## src/rtl/alu_share_arbiter.sv

```systemverilog
// Shared ALU arbiter: several requesters take turns on one combinational ALU.
// Grants are round-robin. The ALU result is held in a single output register
// that has valid/ready handshaking, so a new result can be loaded in the same
// cycle the consumer drains the old one.

package rv32i_types_pkg;
    typedef enum logic [3:0] {
        ALU_NONE = 4'd0,
        ALU_ADD  = 4'd1,
        ALU_SUB  = 4'd2,
        ALU_SLL  = 4'd3,
        ALU_SLT  = 4'd4,
        ALU_SLTU = 4'd5,
        ALU_XOR  = 4'd6,
        ALU_SRL  = 4'd7,
        ALU_SRA  = 4'd8,
        ALU_OR   = 4'd9,
        ALU_AND  = 4'd10
    } ALU_op_enum;
endpackage

// Purely combinational ALU. Shift amounts come from the low log2(width) bits
// of B, as in RV32I. ALU_NONE and any unassigned encoding produce zero.
module alu #(
    parameter int DATA_WIDTH = 32
) (
    input  rv32i_types_pkg::ALU_op_enum op_i,
    input  logic [DATA_WIDTH-1:0]       a_i,
    input  logic [DATA_WIDTH-1:0]       b_i,
    output logic [DATA_WIDTH-1:0]       f_o
);
    import rv32i_types_pkg::*;

    localparam int SHW = (DATA_WIDTH > 1) ? $clog2(DATA_WIDTH) : 1;

    logic [SHW-1:0] shamt;
    assign shamt = b_i[SHW-1:0];

    // Decode the operation and compute the result.
    always_comb begin
        f_o = '0;
        case (op_i)
            ALU_ADD:  f_o = a_i + b_i;
            ALU_SUB:  f_o = a_i - b_i;
            ALU_SLL:  f_o = a_i << shamt;
            ALU_SLT:  f_o = DATA_WIDTH'($signed(a_i) < $signed(b_i));
            ALU_SLTU: f_o = DATA_WIDTH'(a_i < b_i);
            ALU_XOR:  f_o = a_i ^ b_i;
            ALU_SRL:  f_o = a_i >> shamt;
            ALU_SRA:  f_o = $signed(a_i) >>> shamt;
            ALU_OR:   f_o = a_i | b_i;
            ALU_AND:  f_o = a_i & b_i;
            default:  f_o = '0;
        endcase
    end
endmodule

// Arbiter top. NUM_REQ is meant to lie in 2..16.
module alu_share_arbiter #(
    parameter int DATA_WIDTH = 32,
    parameter int NUM_REQ    = 4,
    parameter int ID_WIDTH   = $clog2(NUM_REQ)
) (
    input  logic                        clk,
    input  logic                        rst,
    input  logic [NUM_REQ-1:0]          req_valid,
    output logic [NUM_REQ-1:0]          req_ready,
    input  rv32i_types_pkg::ALU_op_enum req_op [NUM_REQ],
    input  logic [DATA_WIDTH-1:0]       req_a  [NUM_REQ],
    input  logic [DATA_WIDTH-1:0]       req_b  [NUM_REQ],
    output logic                        rsp_valid,
    input  logic                        rsp_ready,
    output logic [DATA_WIDTH-1:0]       rsp_data,
    output logic [ID_WIDTH-1:0]         rsp_id,
    output logic [31:0]                 busy_cnt
);
    import rv32i_types_pkg::*;

    // One extra bit so that pointer + offset never overflows before the wrap.
    localparam logic [ID_WIDTH:0] NUM_REQ_W = (ID_WIDTH+1)'(NUM_REQ);

    logic                  rsp_valid_q, rsp_valid_d;
    logic [DATA_WIDTH-1:0] rsp_data_q,  rsp_data_d;
    logic [ID_WIDTH-1:0]   rsp_id_q,    rsp_id_d;
    logic [ID_WIDTH-1:0]   rr_ptr_q,    rr_ptr_d;
    logic [31:0]           busy_cnt_q,  busy_cnt_d;

    logic [NUM_REQ-1:0]    grant;
    logic [ID_WIDTH-1:0]   grant_id;
    logic                  grant_any;
    logic [ID_WIDTH:0]     scan_idx;
    logic [ID_WIDTH:0]     next_ptr_w;
    logic [ID_WIDTH-1:0]   next_ptr;

    logic                  can_accept;
    logic                  accept;

    ALU_op_enum            op_sel;
    logic [DATA_WIDTH-1:0] a_sel;
    logic [DATA_WIDTH-1:0] b_sel;
    logic [DATA_WIDTH-1:0] alu_f;

    // Round-robin search: first valid requester at or after rr_ptr, wrapping.
    always_comb begin
        grant     = '0;
        grant_id  = '0;
        grant_any = 1'b0;
        scan_idx  = '0;
        for (int off = 0; off < NUM_REQ; off++) begin
            scan_idx = {1'b0, rr_ptr_q} + (ID_WIDTH+1)'(off);
            if (scan_idx >= NUM_REQ_W) begin
                scan_idx = scan_idx - NUM_REQ_W;
            end
            if (!grant_any && req_valid[scan_idx[ID_WIDTH-1:0]]) begin
                grant_any                       = 1'b1;
                grant_id                        = scan_idx[ID_WIDTH-1:0];
                grant[scan_idx[ID_WIDTH-1:0]]   = 1'b1;
            end
        end
    end

    // The pointer moves to the slot just past the requester being served.
    always_comb begin
        next_ptr_w = {1'b0, grant_id} + (ID_WIDTH+1)'(1);
        if (next_ptr_w >= NUM_REQ_W) begin
            next_ptr_w = '0;
        end
        next_ptr = next_ptr_w[ID_WIDTH-1:0];
    end

    // Output register is free when empty or being drained this cycle.
    // Reset masks every ready so nothing is accepted during the reset cycle.
    assign can_accept = !rsp_valid_q || rsp_ready;
    assign req_ready  = grant & {NUM_REQ{can_accept && !rst}};
    assign accept     = grant_any && can_accept && !rst;

    // One-hot operand mux; non-granted requesters cannot reach the ALU.
    always_comb begin
        op_sel = ALU_NONE;
        a_sel  = '0;
        b_sel  = '0;
        for (int i = 0; i < NUM_REQ; i++) begin
            if (grant[i]) begin
                op_sel = req_op[i];
                a_sel  = req_a[i];
                b_sel  = req_b[i];
            end
        end
    end

    alu #(
        .DATA_WIDTH (DATA_WIDTH)
    ) u_alu (
        .op_i (op_sel),
        .a_i  (a_sel),
        .b_i  (b_sel),
        .f_o  (alu_f)
    );

    // Next-state for the result register, pointer and activity counter.
    // Data and id keep their last value when the register drains.
    always_comb begin
        rsp_valid_d = rsp_valid_q;
        rsp_data_d  = rsp_data_q;
        rsp_id_d    = rsp_id_q;
        rr_ptr_d    = rr_ptr_q;
        busy_cnt_d  = busy_cnt_q;
        if (accept) begin
            rsp_valid_d = 1'b1;
            rsp_data_d  = alu_f;
            rsp_id_d    = grant_id;
            rr_ptr_d    = next_ptr;
            busy_cnt_d  = busy_cnt_q + 32'd1;
        end else if (rsp_valid_q && rsp_ready) begin
            rsp_valid_d = 1'b0;
        end
    end

    // State registers with synchronous reset.
    always_ff @(posedge clk) begin
        if (rst) begin
            rsp_valid_q <= 1'b0;
            rsp_data_q  <= '0;
            rsp_id_q    <= '0;
            rr_ptr_q    <= '0;
            busy_cnt_q  <= '0;
        end else begin
            rsp_valid_q <= rsp_valid_d;
            rsp_data_q  <= rsp_data_d;
            rsp_id_q    <= rsp_id_d;
            rr_ptr_q    <= rr_ptr_d;
            busy_cnt_q  <= busy_cnt_d;
        end
    end

    assign rsp_valid = rsp_valid_q;
    assign rsp_data  = rsp_data_q;
    assign rsp_id    = rsp_id_q;
    assign busy_cnt  = busy_cnt_q;
endmodule

```

## config.mk

```make
export PLATFORM = asap7
export DESIGN_NAME = alu_share_arbiter
export DESIGN_NICKNAME = d
export VERILOG_FILES = /design/src/rtl/alu_share_arbiter.sv
export SDC_FILE = /design/constraint.sdc
export NUM_CORES = 1
export LEC_CHECK = 0
export BUFFER_PORTS_ARGS = -buffer_cell BUFx2_ASAP7_75t_R
export CAP_MARGIN = 30
export CORE_MARGIN = 1
export CORE_UTILIZATION = 63
export CORNER = TC
export CTS_BUF_LIST = BUFx4_ASAP7_75t_R BUFx8_ASAP7_75t_R
export DETAILED_ROUTE_END_ITERATION = 10
export HOLD_SLACK_MARGIN = 6.0
export PLACE_DENSITY = 0.91
export SLEW_MARGIN = 15
export SYNTH_ARGS = -nofsm -noshare
export SYNTH_HDL_FRONTEND = slang
export SYNTH_HIERARCHICAL = 1
export SYNTH_MINIMUM_KEEP_SIZE = 0
export SYNTH_SLANG_ARGS = --single-unit
```

## constraint.sdc

```tcl
# times in ps, capacitances in fF
create_clock -name clk -period 1870 [get_ports clk]
set_clock_uncertainty 15 [all_clocks]
set_input_delay 467.5 -clock clk [delete_from_list [all_inputs] [get_ports clk]]
set_output_delay 467.5 -clock clk [all_outputs]
set_load 5 [all_outputs]
```

==> results of run 1 <==
## through the flow
stage	hold slack (ps)	utilization, %	instances
finish	48.1	69.8	2391
detailed placement	48.0	69.3	2375
CTS	48.5	69.8	2391
global placement	48.7	69.2	2374
floorplan	44.2	-	2060
global route	50.6	69.8	2391
## registers in the layout (all words and copies together) (netlist names)
name and cells:
busy_cnt 32, rsp_data 32, rr_ptr_q 2, rsp_id 2, rsp_valid 1
## cells by family after synthesis
family	synth area share, %
AOI/OAI and AO/OA	43.6
xor gates and xnor gates	6.83
adders and majority gates	4.22
buffers and inverters	9.71
DFF	9.15
and+or+nand+nor	26.5
## routing by layer
layer  track usage (%)  vias up  wire length (um)
M1                   -     7895                 -
M2                37.0    11000              1830
M3                36.5     2687              3190
M4                8.92      478              1370
M5                8.13       11               519
M6                   0        0                 7
M7                   0        -                 0
## synthesized netlist by cell type, types with 14 or more instances
cell	n	area share [%]
AO21x1	276	11
AND2x2	208	8.3
INVx1	168	3.3
BUFx2	167	5.5
OA21x2	148	6.9
NAND2x1	111	4.4
OA211x2	109	5.8
OR3x1	91	3.6
AO222x2	69	5.5
DFFHQNx1	69	9.1
MAJx2	66	3.9
NOR2x1	60	2.4
XNOR2x2	60	4.4
OAI21x1	54	2.9
AND3x1	53	2.1
AO221x1	48	3.2
OR2x2	47	1.9
AOI21x1	41	2.2
OR4x1	31	1.4
XOR2x2	26	1.9
AOI211x1	19	1.5
OA22x2	19	1.3
AND4x1	18	0.84
BUFx3	15	0.60
OR5x1	14	0.74
## power breakdown
part,total [mW],switching [mW],internal (mW)
logic,0.470,0.252,0.218
registers,0.0537,0.00195,0.0518
clock network,0.0304,0.0182,0.0122
## cell type report
| cell class | count | area, um^2 |
|---|---|---|
| clock buffers | 10 | 1.09 |
| clock inverters | 6 | 0.569 |
| fillers | 1672 | 103 |
| inverters | 170 | 7.52 |
| multi-input cells | 1636 | 179 |
| flip-flops and latches | 69 | 20.1 |
| well taps | 136 | 3.97 |
| repair buffers | 364 | 27.0 |
## critical path, stage by stage
cell and delay [ps]:
BUFx2 13, BUFx3 73, OAI22x1 26, AO32x2 113, AO222x2 69, AO21x2 26, BUFx3 53, INVx2 21
BUFx3 72, AO221x1 51, AO21x2 30, AO21x1 22, AOI221x1 55, OA21x2 41, OA21x2 24, MAJx2 29
FAx1 40, AO221x1 37, OR3x1 28, AO21x1 22, OA21x2 24
## worst paths after layout
kind | from | end | depth (start not counted)
hold / removal | busy_cnt[6] | busy_cnt[6] | 1
setup reg to reg | rr_ptr_q[1] | rsp_data[31] | 20
setup / recovery | req_valid[2] | rsp_data[31] | 21
hold reg to reg | busy_cnt[6] | busy_cnt[6] | 1
==> impl_metrics.json, run 1 <==
{
  "outcome": "finished clean",
  "final_area_um2": 239,
  "gp_congestion": 0.735,
  "p_per_area_mw_per_mm2": 2320,
  "cts_sinks": 69,
  "antenna_left": 0,
  "hold_viol_final": 0,
  "hpwl_mm": 5.56,
  "drt-total-wl_mm": 6.91,
  "ir_drop_uv": 769,
  "ios": 350,
  "htreeDepth": 3,
  "hold_path.class": "register to register",
  "remaining_drc_errors": 0,
  "cap_violations": 0,
  "mostFrequentLayoutCell": "BUFx2",
  "worst_pin_slew_ps": 259,
  "dr.pass1.iters": 4,
  "core-area_um2": 342,
  "seq_area_frac_synth_pct": 9.15,
  "initial_core_util_pct": 64.3,
  "clock_latency_ps": 65,
  "mostFrequentLayoutCells": "BUFx2, AO21x1, AND2x2, INVx1, OA21x2",
  "initialDrtViolationCount": 986,
  "hold_buffers": 0,
  "fp.dieArea_um2": 428,
  "cts_setup_buffers": 0,
  "setup_viol": 0,
  "cts_max_path_buffers": 2,
  "die_height_um": 20.7,
  "port_buffers": 349,
  "fin_crit_ps": 1350,
  "final_max_slew_viol_count": 0,
  "critPathRequiredTime_ps": 1913,
  "synth-seq-cells": 69,
  "syn_avg_cell_area_um2": 0.107,
  "synth-async-reset-ratio_pct": 0,
  "cts_resized": 0,
  "place_area_um2": 237,
  "ys_warn_count": 33,
  "reg2reg_slack_ps": 904,
  "track_usage_pct": 18.5,
  "grt_max_degree": 78,
  "clock.fmax_ghz": 0.741,
  "rsz0062_at_grt": "no",
  "clk_pin_slew_worst_paths_ps": 26,
  "drive_gt1_share_pct": 51.4,
  "wire_per_inst_um": 2.89,
  "arrival_ps": 1393,
  "viasPerCell": 9.22,
  "via_count": 22000,
  "grt_pass1_wl_mm": 10.3,
  "end_kind": "register",
  "p_leak_nw": 201,
  "synthCells": 2060,
  "slew_headroom_pct": 19.0,
  "start_kind": "primary input",
  "area_growth_pct": 8.57,
  "cts_buffers": 9,
  "syn_area_um2": 220,
  "pre_cts_ws_ps": 474,
  "grt_pass1_vias": 19600,
  "die_x_um": 20.7,
  "synth_ff_type": "DFFHQNx1",
  "tns_ps": 0,
  "timing.final.crit_share_pct": 72.2,
  "cts_tree": "built",
  "overflow": 0,
  "diodes": 0,
  "fin_nets": 2532,
  "cts_root_buffer": "BUFx4",
  "path_max_fanout": 77,
  "ys_types": 48,
  "syn-num-nets": 2342,
  "rows": 68,
  "path_class": "primary input to register",
  "finalWorstSetupSlack_ps": 520,
  "finalPower_mw": 0.554
}
Note: power is estimated with default switching activity, not from simulation.
==> run 2: changes to the inputs <==
--- a/config.mk
+++ b/config.mk
@@ -8,12 +8,12 @@
 export BUFFER_PORTS_ARGS = -buffer_cell BUFx2_ASAP7_75t_R
 export CAP_MARGIN = 30
 export CORE_MARGIN = 1
-export CORE_UTILIZATION = 63
+export CORE_UTILIZATION = 58
 export CORNER = TC
 export CTS_BUF_LIST = BUFx4_ASAP7_75t_R BUFx8_ASAP7_75t_R
 export DETAILED_ROUTE_END_ITERATION = 10
 export HOLD_SLACK_MARGIN = 6.0
-export PLACE_DENSITY = 0.91
+export PLACE_DENSITY = 0.84
 export SLEW_MARGIN = 15
 export SYNTH_ARGS = -nofsm -noshare
 export SYNTH_HDL_FRONTEND = slang
==> constraint.sdc (replaced) <==
# times in ps, capacitances in fF
create_clock -name clk -period 1406 [get_ports clk]
set_clock_uncertainty 15 [all_clocks]
set_input_delay 351.5 -clock clk [delete_from_list [all_inputs] [get_ports clk]]
set_output_delay 351.5 -clock clk [all_outputs]
set_load 5 [all_outputs]
==> impl_metrics.json, run 2 (synthesis gave the netlist of run 1 again) <==
{
  "initial_core_util_pct": 59.0,
  "critPathTopFamily": "compound AO/OA/AOI/OAI gates",
  "timing.final.crit_share_pct": 78.1,
  "finalPower_mw": 0.734,
  "final_area_um2": 239,
  "cp_cell_sequence": "BUFx2 -> NOR2x1 -> OA21x2 -> OA21x2 -> AO222x2 -> AO21x2 -> BUFx3 -> XNOR2x2 -> OA211x2 -> AO21x2 -> AO21x1 -> AOI221x1 -> OA21x2 -> OA21x2 -> MAJx2 -> FAx1 -> AO221x1 -> OR3x1 -> AO21x1 -> OA21x2",
  "end_kind": "register",
  "path_max_fanout": 67,
  "path_class": "primary input to register",
  "crit_top_cell": "OA21x2",
  "critPathRequiredTime_ps": 1450,
  "arrival_ps": 1143,
  "grt_pass1_vias": 19300,
  "rsz0062_at_grt": "no",
  "viasPerCell": 9.10,
  "drive_gt1_share_pct": 51.5,
  "area_growth_pct": 8.65,
  "cts_tree": "built",
  "gp_congestion": 0.718,
  "dr.pass1.iters": 5,
  "cap_violations": 0,
  "clock_latency_ps": 66,
  "initialDrtViolationCount": 739,
  "seq_area_um2": 20.1,
  "fin_hold_ws_ps": 50.3,
  "hold_path.class": "register to register",
  "tns_ps": 0,
  "fin_crit_ps": 1099,
  "finalWorstSetupSlack_ps": 307,
  "ios": 350,
  "cts_buffers": 9,
  "diodes": 0,
  "ir_drop_uv": 1140,
  "hold_viol_final": 0,
  "worst_pin_slew_ps": 237,
  "mostFrequentLayoutCells": "BUFx2, AO21x1, AND2x2, INVx1, OA21x2",
  "crit_start": "req_valid[0]",
  "cts_sinks": 69,
  "final_util_pct": 64.1,
  "hold_buffers": 0,
  "fillers": 1991,
  "hpwl_mm": 5.65,
  "rows": 71,
  "reg2reg_from": "rr_ptr_q[1]",
  "crit_buf_inv": 2,
  "mostFrequentLayoutCell": "BUFx2",
  "grt_max_degree": 106,
  "place_area_um2": 237,
  "fin_cells": 2401,
  "outcome": "finished clean",
  "clk_pin_slew_worst_paths_ps": 26,
  "overflow": 0,
  "slew_headroom_pct": 26.0,
  "cts_max_path_buffers": 2,
  "antenna_left": 0,
  "track_usage_pct": 17.6,
  "p_per_area_mw_per_mm2": 3070,
  "drt-total-wl_mm": 6.98,
  "die_x_um": 21.5,
  "min_from": "busy_cnt[6]",
  "cts_resized": 0,
  "remaining_drc_errors": 0,
  "via_count": 21900,
  "start_kind": "primary input",
  "cts_root_buffer": "BUFx4",
  "final_max_slew_viol_count": 0,
  "p_leak_nw": 201,
  "fin_nets": 2536,
  "fp.dieArea_um2": 461,
  "port_buffers": 349,
  "core-area_um2": 373,
  "die_height_um": 21.5,
  "cts_setup_buffers": 0,
  "dp_cells": 2385,
  "clock.fmax_ghz": 0.910,
  "slowest_stage": "OA21x2",
  "cpPeakStageDelay_ps": 92,
  "htreeDepth": 3,
  "setup_viol": 0,
  "wire_per_inst_um": 2.91,
  "multi_input_area_um2": 179,
  "pre_cts_ws_ps": 247,
  "grt_pass1_wl_mm": 10.3
}
==> run 2: routing by layer <==
metal  wire length [um]  global-route usage (%)  vias up
M1                    -                       -     7904
M2                 1930                    36.5    11000
M3                 3210                    34.4     2515
M4                 1390                    8.72      394
M5                  437                    6.45        9
M6                    3                       0        0
M7                    0                       0        -
==> run 2: power breakdown <==
part | switching (mW) | internal [mW] | leakage [nW] | total [mW]
clock network | 0.0229 | 0.0146 | 1.71 | 0.0375
logic | 0.336 | 0.289 | 183 | 0.625
registers | 0.00252 | 0.0689 | 15.5 | 0.0714
==> run 2: layout make-up <==
type | count | share of cell area [%]
repair buffers | 368 | 11.4
multi-input cells | 1636 | 74.7
inverters | 170 | 3.15
well taps | 142 | 1.73
clock inverters | 6 | 0.195
flip-flops and latches | 69 | 8.42
clock buffers | 10 | 0.427
==> run 2: worst paths after layout <==
kind	endpoint	slack (ps)	depth (start not counted)
worst max-delay path	rsp_data[31]	307	20
worst min-delay path	busy_cnt[6]	50	1
worst max register to register	rsp_data[31]	530	19
worst min register to register	busy_cnt[6]	50	1
==> run 3: changes to the inputs <==
==> constraint.sdc (replaced) <==
# times in ps, capacitances in fF
create_clock -name clk -period 1050 [get_ports clk]
set_clock_uncertainty 15 [all_clocks]
set_input_delay 262.5 -clock clk [delete_from_list [all_inputs] [get_ports clk]]
set_output_delay 262.5 -clock clk [all_outputs]
set_load 5 [all_outputs]
==> impl_metrics.json, run 3 (synthesis gave the netlist of run 1 again) <==
{
  "final_max_slew_viol_count": 0,
  "ios": 350,
  "cts_max_path_buffers": 2,
  "grt_pass1_vias": 19400,
  "fin_crit_ps": 935,
  "fin_nets": 2550,
  "slew_headroom_pct": 25.4,
  "mostFrequentLayoutCells": "BUFx2, AO21x1, AND2x2, INVx1, OA21x2",
  "area_growth_pct": 9.39,
  "path_max_fanout": 115,
  "viasPerCell": 9.19,
  "die_x_um": 21.5,
  "cts_root_buffer": "BUFx4",
  "hold_viol_final": 0,
  "cts_resized": 0,
  "htreeDepth": 3,
  "port_buffers": 349,
  "setup_viol": 0,
  "track_usage_pct": 17.8,
  "fp.dieArea_um2": 461,
  "place_area_um2": 239,
  "crit_start": "req_valid[1]",
  "cp_cell_sequence": "BUFx2 -> INVx1 -> AO21x1 -> AO22x2 -> AO222x2 -> AO21x2 -> BUFx6f -> NAND2x1 -> OA211x2 -> AO21x1 -> AND2x2 -> AO21x1 -> NAND2x1 -> OA211x2 -> OR4x1 -> AO221x1 -> OA21x2",
  "diodes": 0,
  "end_kind": "register",
  "worst_pin_slew_ps": 239,
  "drt-total-wl_mm": 7.15,
  "hold_path.class": "register to register",
  "clock.fmax_ghz": 1.07,
  "finalPower_mw": 0.992,
  "clk_pin_slew_worst_paths_ps": 24,
  "gp_congestion": 0.704,
  "dp_cells": 2399,
  "final_util_pct": 64.6,
  "crit_top_cell": "AO21x1",
  "rsz0062_at_grt": "no",
  "grt_pass1_wl_mm": 10.4,
  "ir_drop_uv": 1490,
  "final_area_um2": 241,
  "slowest_stage": "AO22x2",
  "hpwl_mm": 5.78,
  "r2r-end": "rsp_data[15]",
  "fillers": 1963,
  "grt_max_degree": 116,
  "arrival_ps": 977,
  "route.m4.wl_mm": 1.38,
  "initialDrtViolationCount": 760,
  "wl_m2_mm": 2.02,
  "reg2reg_slack_ps": 236,
  "die_height_um": 21.5,
  "p_per_area_mw_per_mm2": 4120,
  "reg2regPathDepth": 17,
  "mostFrequentLayoutCell": "BUFx2",
  "min_path_cells": 1,
  "drive_gt1_share_pct": 51.8,
  "rows": 71,
  "cpPeakStageDelay_ps": 75,
  "route.m3.wl_mm": 3.32,
  "crit_path_end": "rsp_data[15]",
  "tns_ps": 0,
  "reg2reg_from": "rr_ptr_q[1]",
  "start_kind": "primary input",
  "critPathRequiredTime_ps": 1092,
  "p_leak_nw": 203,
  "initial_core_util_pct": 59.0,
  "cts_tree": "built",
  "cap_violations": 0,
  "finalWorstSetupSlack_ps": 115,
  "dr.pass1.iters": 7,
  "cts_buffers": 9,
  "cts_sinks": 69,
  "hold_buffers": 0,
  "fin_cells": 2415,
  "clock_latency_ps": 66,
  "remaining_drc_errors": 0,
  "pre_cts_ws_ps": 68.4,
  "timing.final.crit_share_pct": 89.1,
  "cts_setup_buffers": 0,
  "wire_per_inst_um": 2.96,
  "core-area_um2": 373,
  "path_class": "primary input to register",
  "outcome": "finished clean",
  "via_count": 22200,
  "fin_hold_ws_ps": 50.4,
  "antenna_left": 0,
  "overflow": 0
}
## run 3: cell count changes in the layout (fill, tap and decap cells not counted)
| cell | change |
|---|---|
| BUFx6f | +6 |
| INVx6 | +1 |
| INVx5 | -1 |
| INVx2 | -1 |
| INVx3 | -1 |
| BUFx4 | -1 |
| BUFx3 | +8 |
| INVx4 | +3 |
## run 3: worst max-delay path: cells and delay by family
kind                   cells  cell delay [ps]
AO/OA/AOI/OAI             10              399
AND/OR/NAND/NOR            4              143
buffers and inverters      3               84
## run 3: how the worst min path moves through the flow
stage,start,end
global route,busy_cnt[6],busy_cnt[6]
CTS,busy_cnt[6],busy_cnt[6]
floorplan,busy_cnt[6],busy_cnt[6]
global placement,busy_cnt[6],busy_cnt[6]
finish,busy_cnt[6],busy_cnt[6]
detailed placement,busy_cnt[6],busy_cnt[6]
## run 3: metal layers
metal / track usage [%] / vias up / part of all wire [%]
M1: - / 7930 / -
M2: 37.5 / 11300 / 28
M3: 35.7 / 2596 / 46
M4: 7.68 / 379 / 19
M5: 6.04 / 12 / 5.8
M6: 0 / 6 / 0.18
M7: 0.257 / - / 0.15
## run 3: cell type report
type | instances | area (um^2) | share of cell area (%)
clock buffers | 9 | 0.919 | 0.382
clock inverters | 7 | 0.612 | 0.255
inverters | 170 | 7.52 | 3.13
multi-input cells | 1636 | 179 | 74.2
flip-flops and latches | 69 | 20.1 | 8.36
well taps | 142 | 4.14 | 1.72
repair buffers | 382 | 28.7 | 11.9
## run 3: where the power goes
| group | switching [mW] | internal, mW |
|---|---|---|
| sequential | 0.00343 | 0.0922 |
| combinational | 0.455 | 0.391 |
| clock | 0.0316 | 0.0187 |
| total | 0.490 | 0.502 |
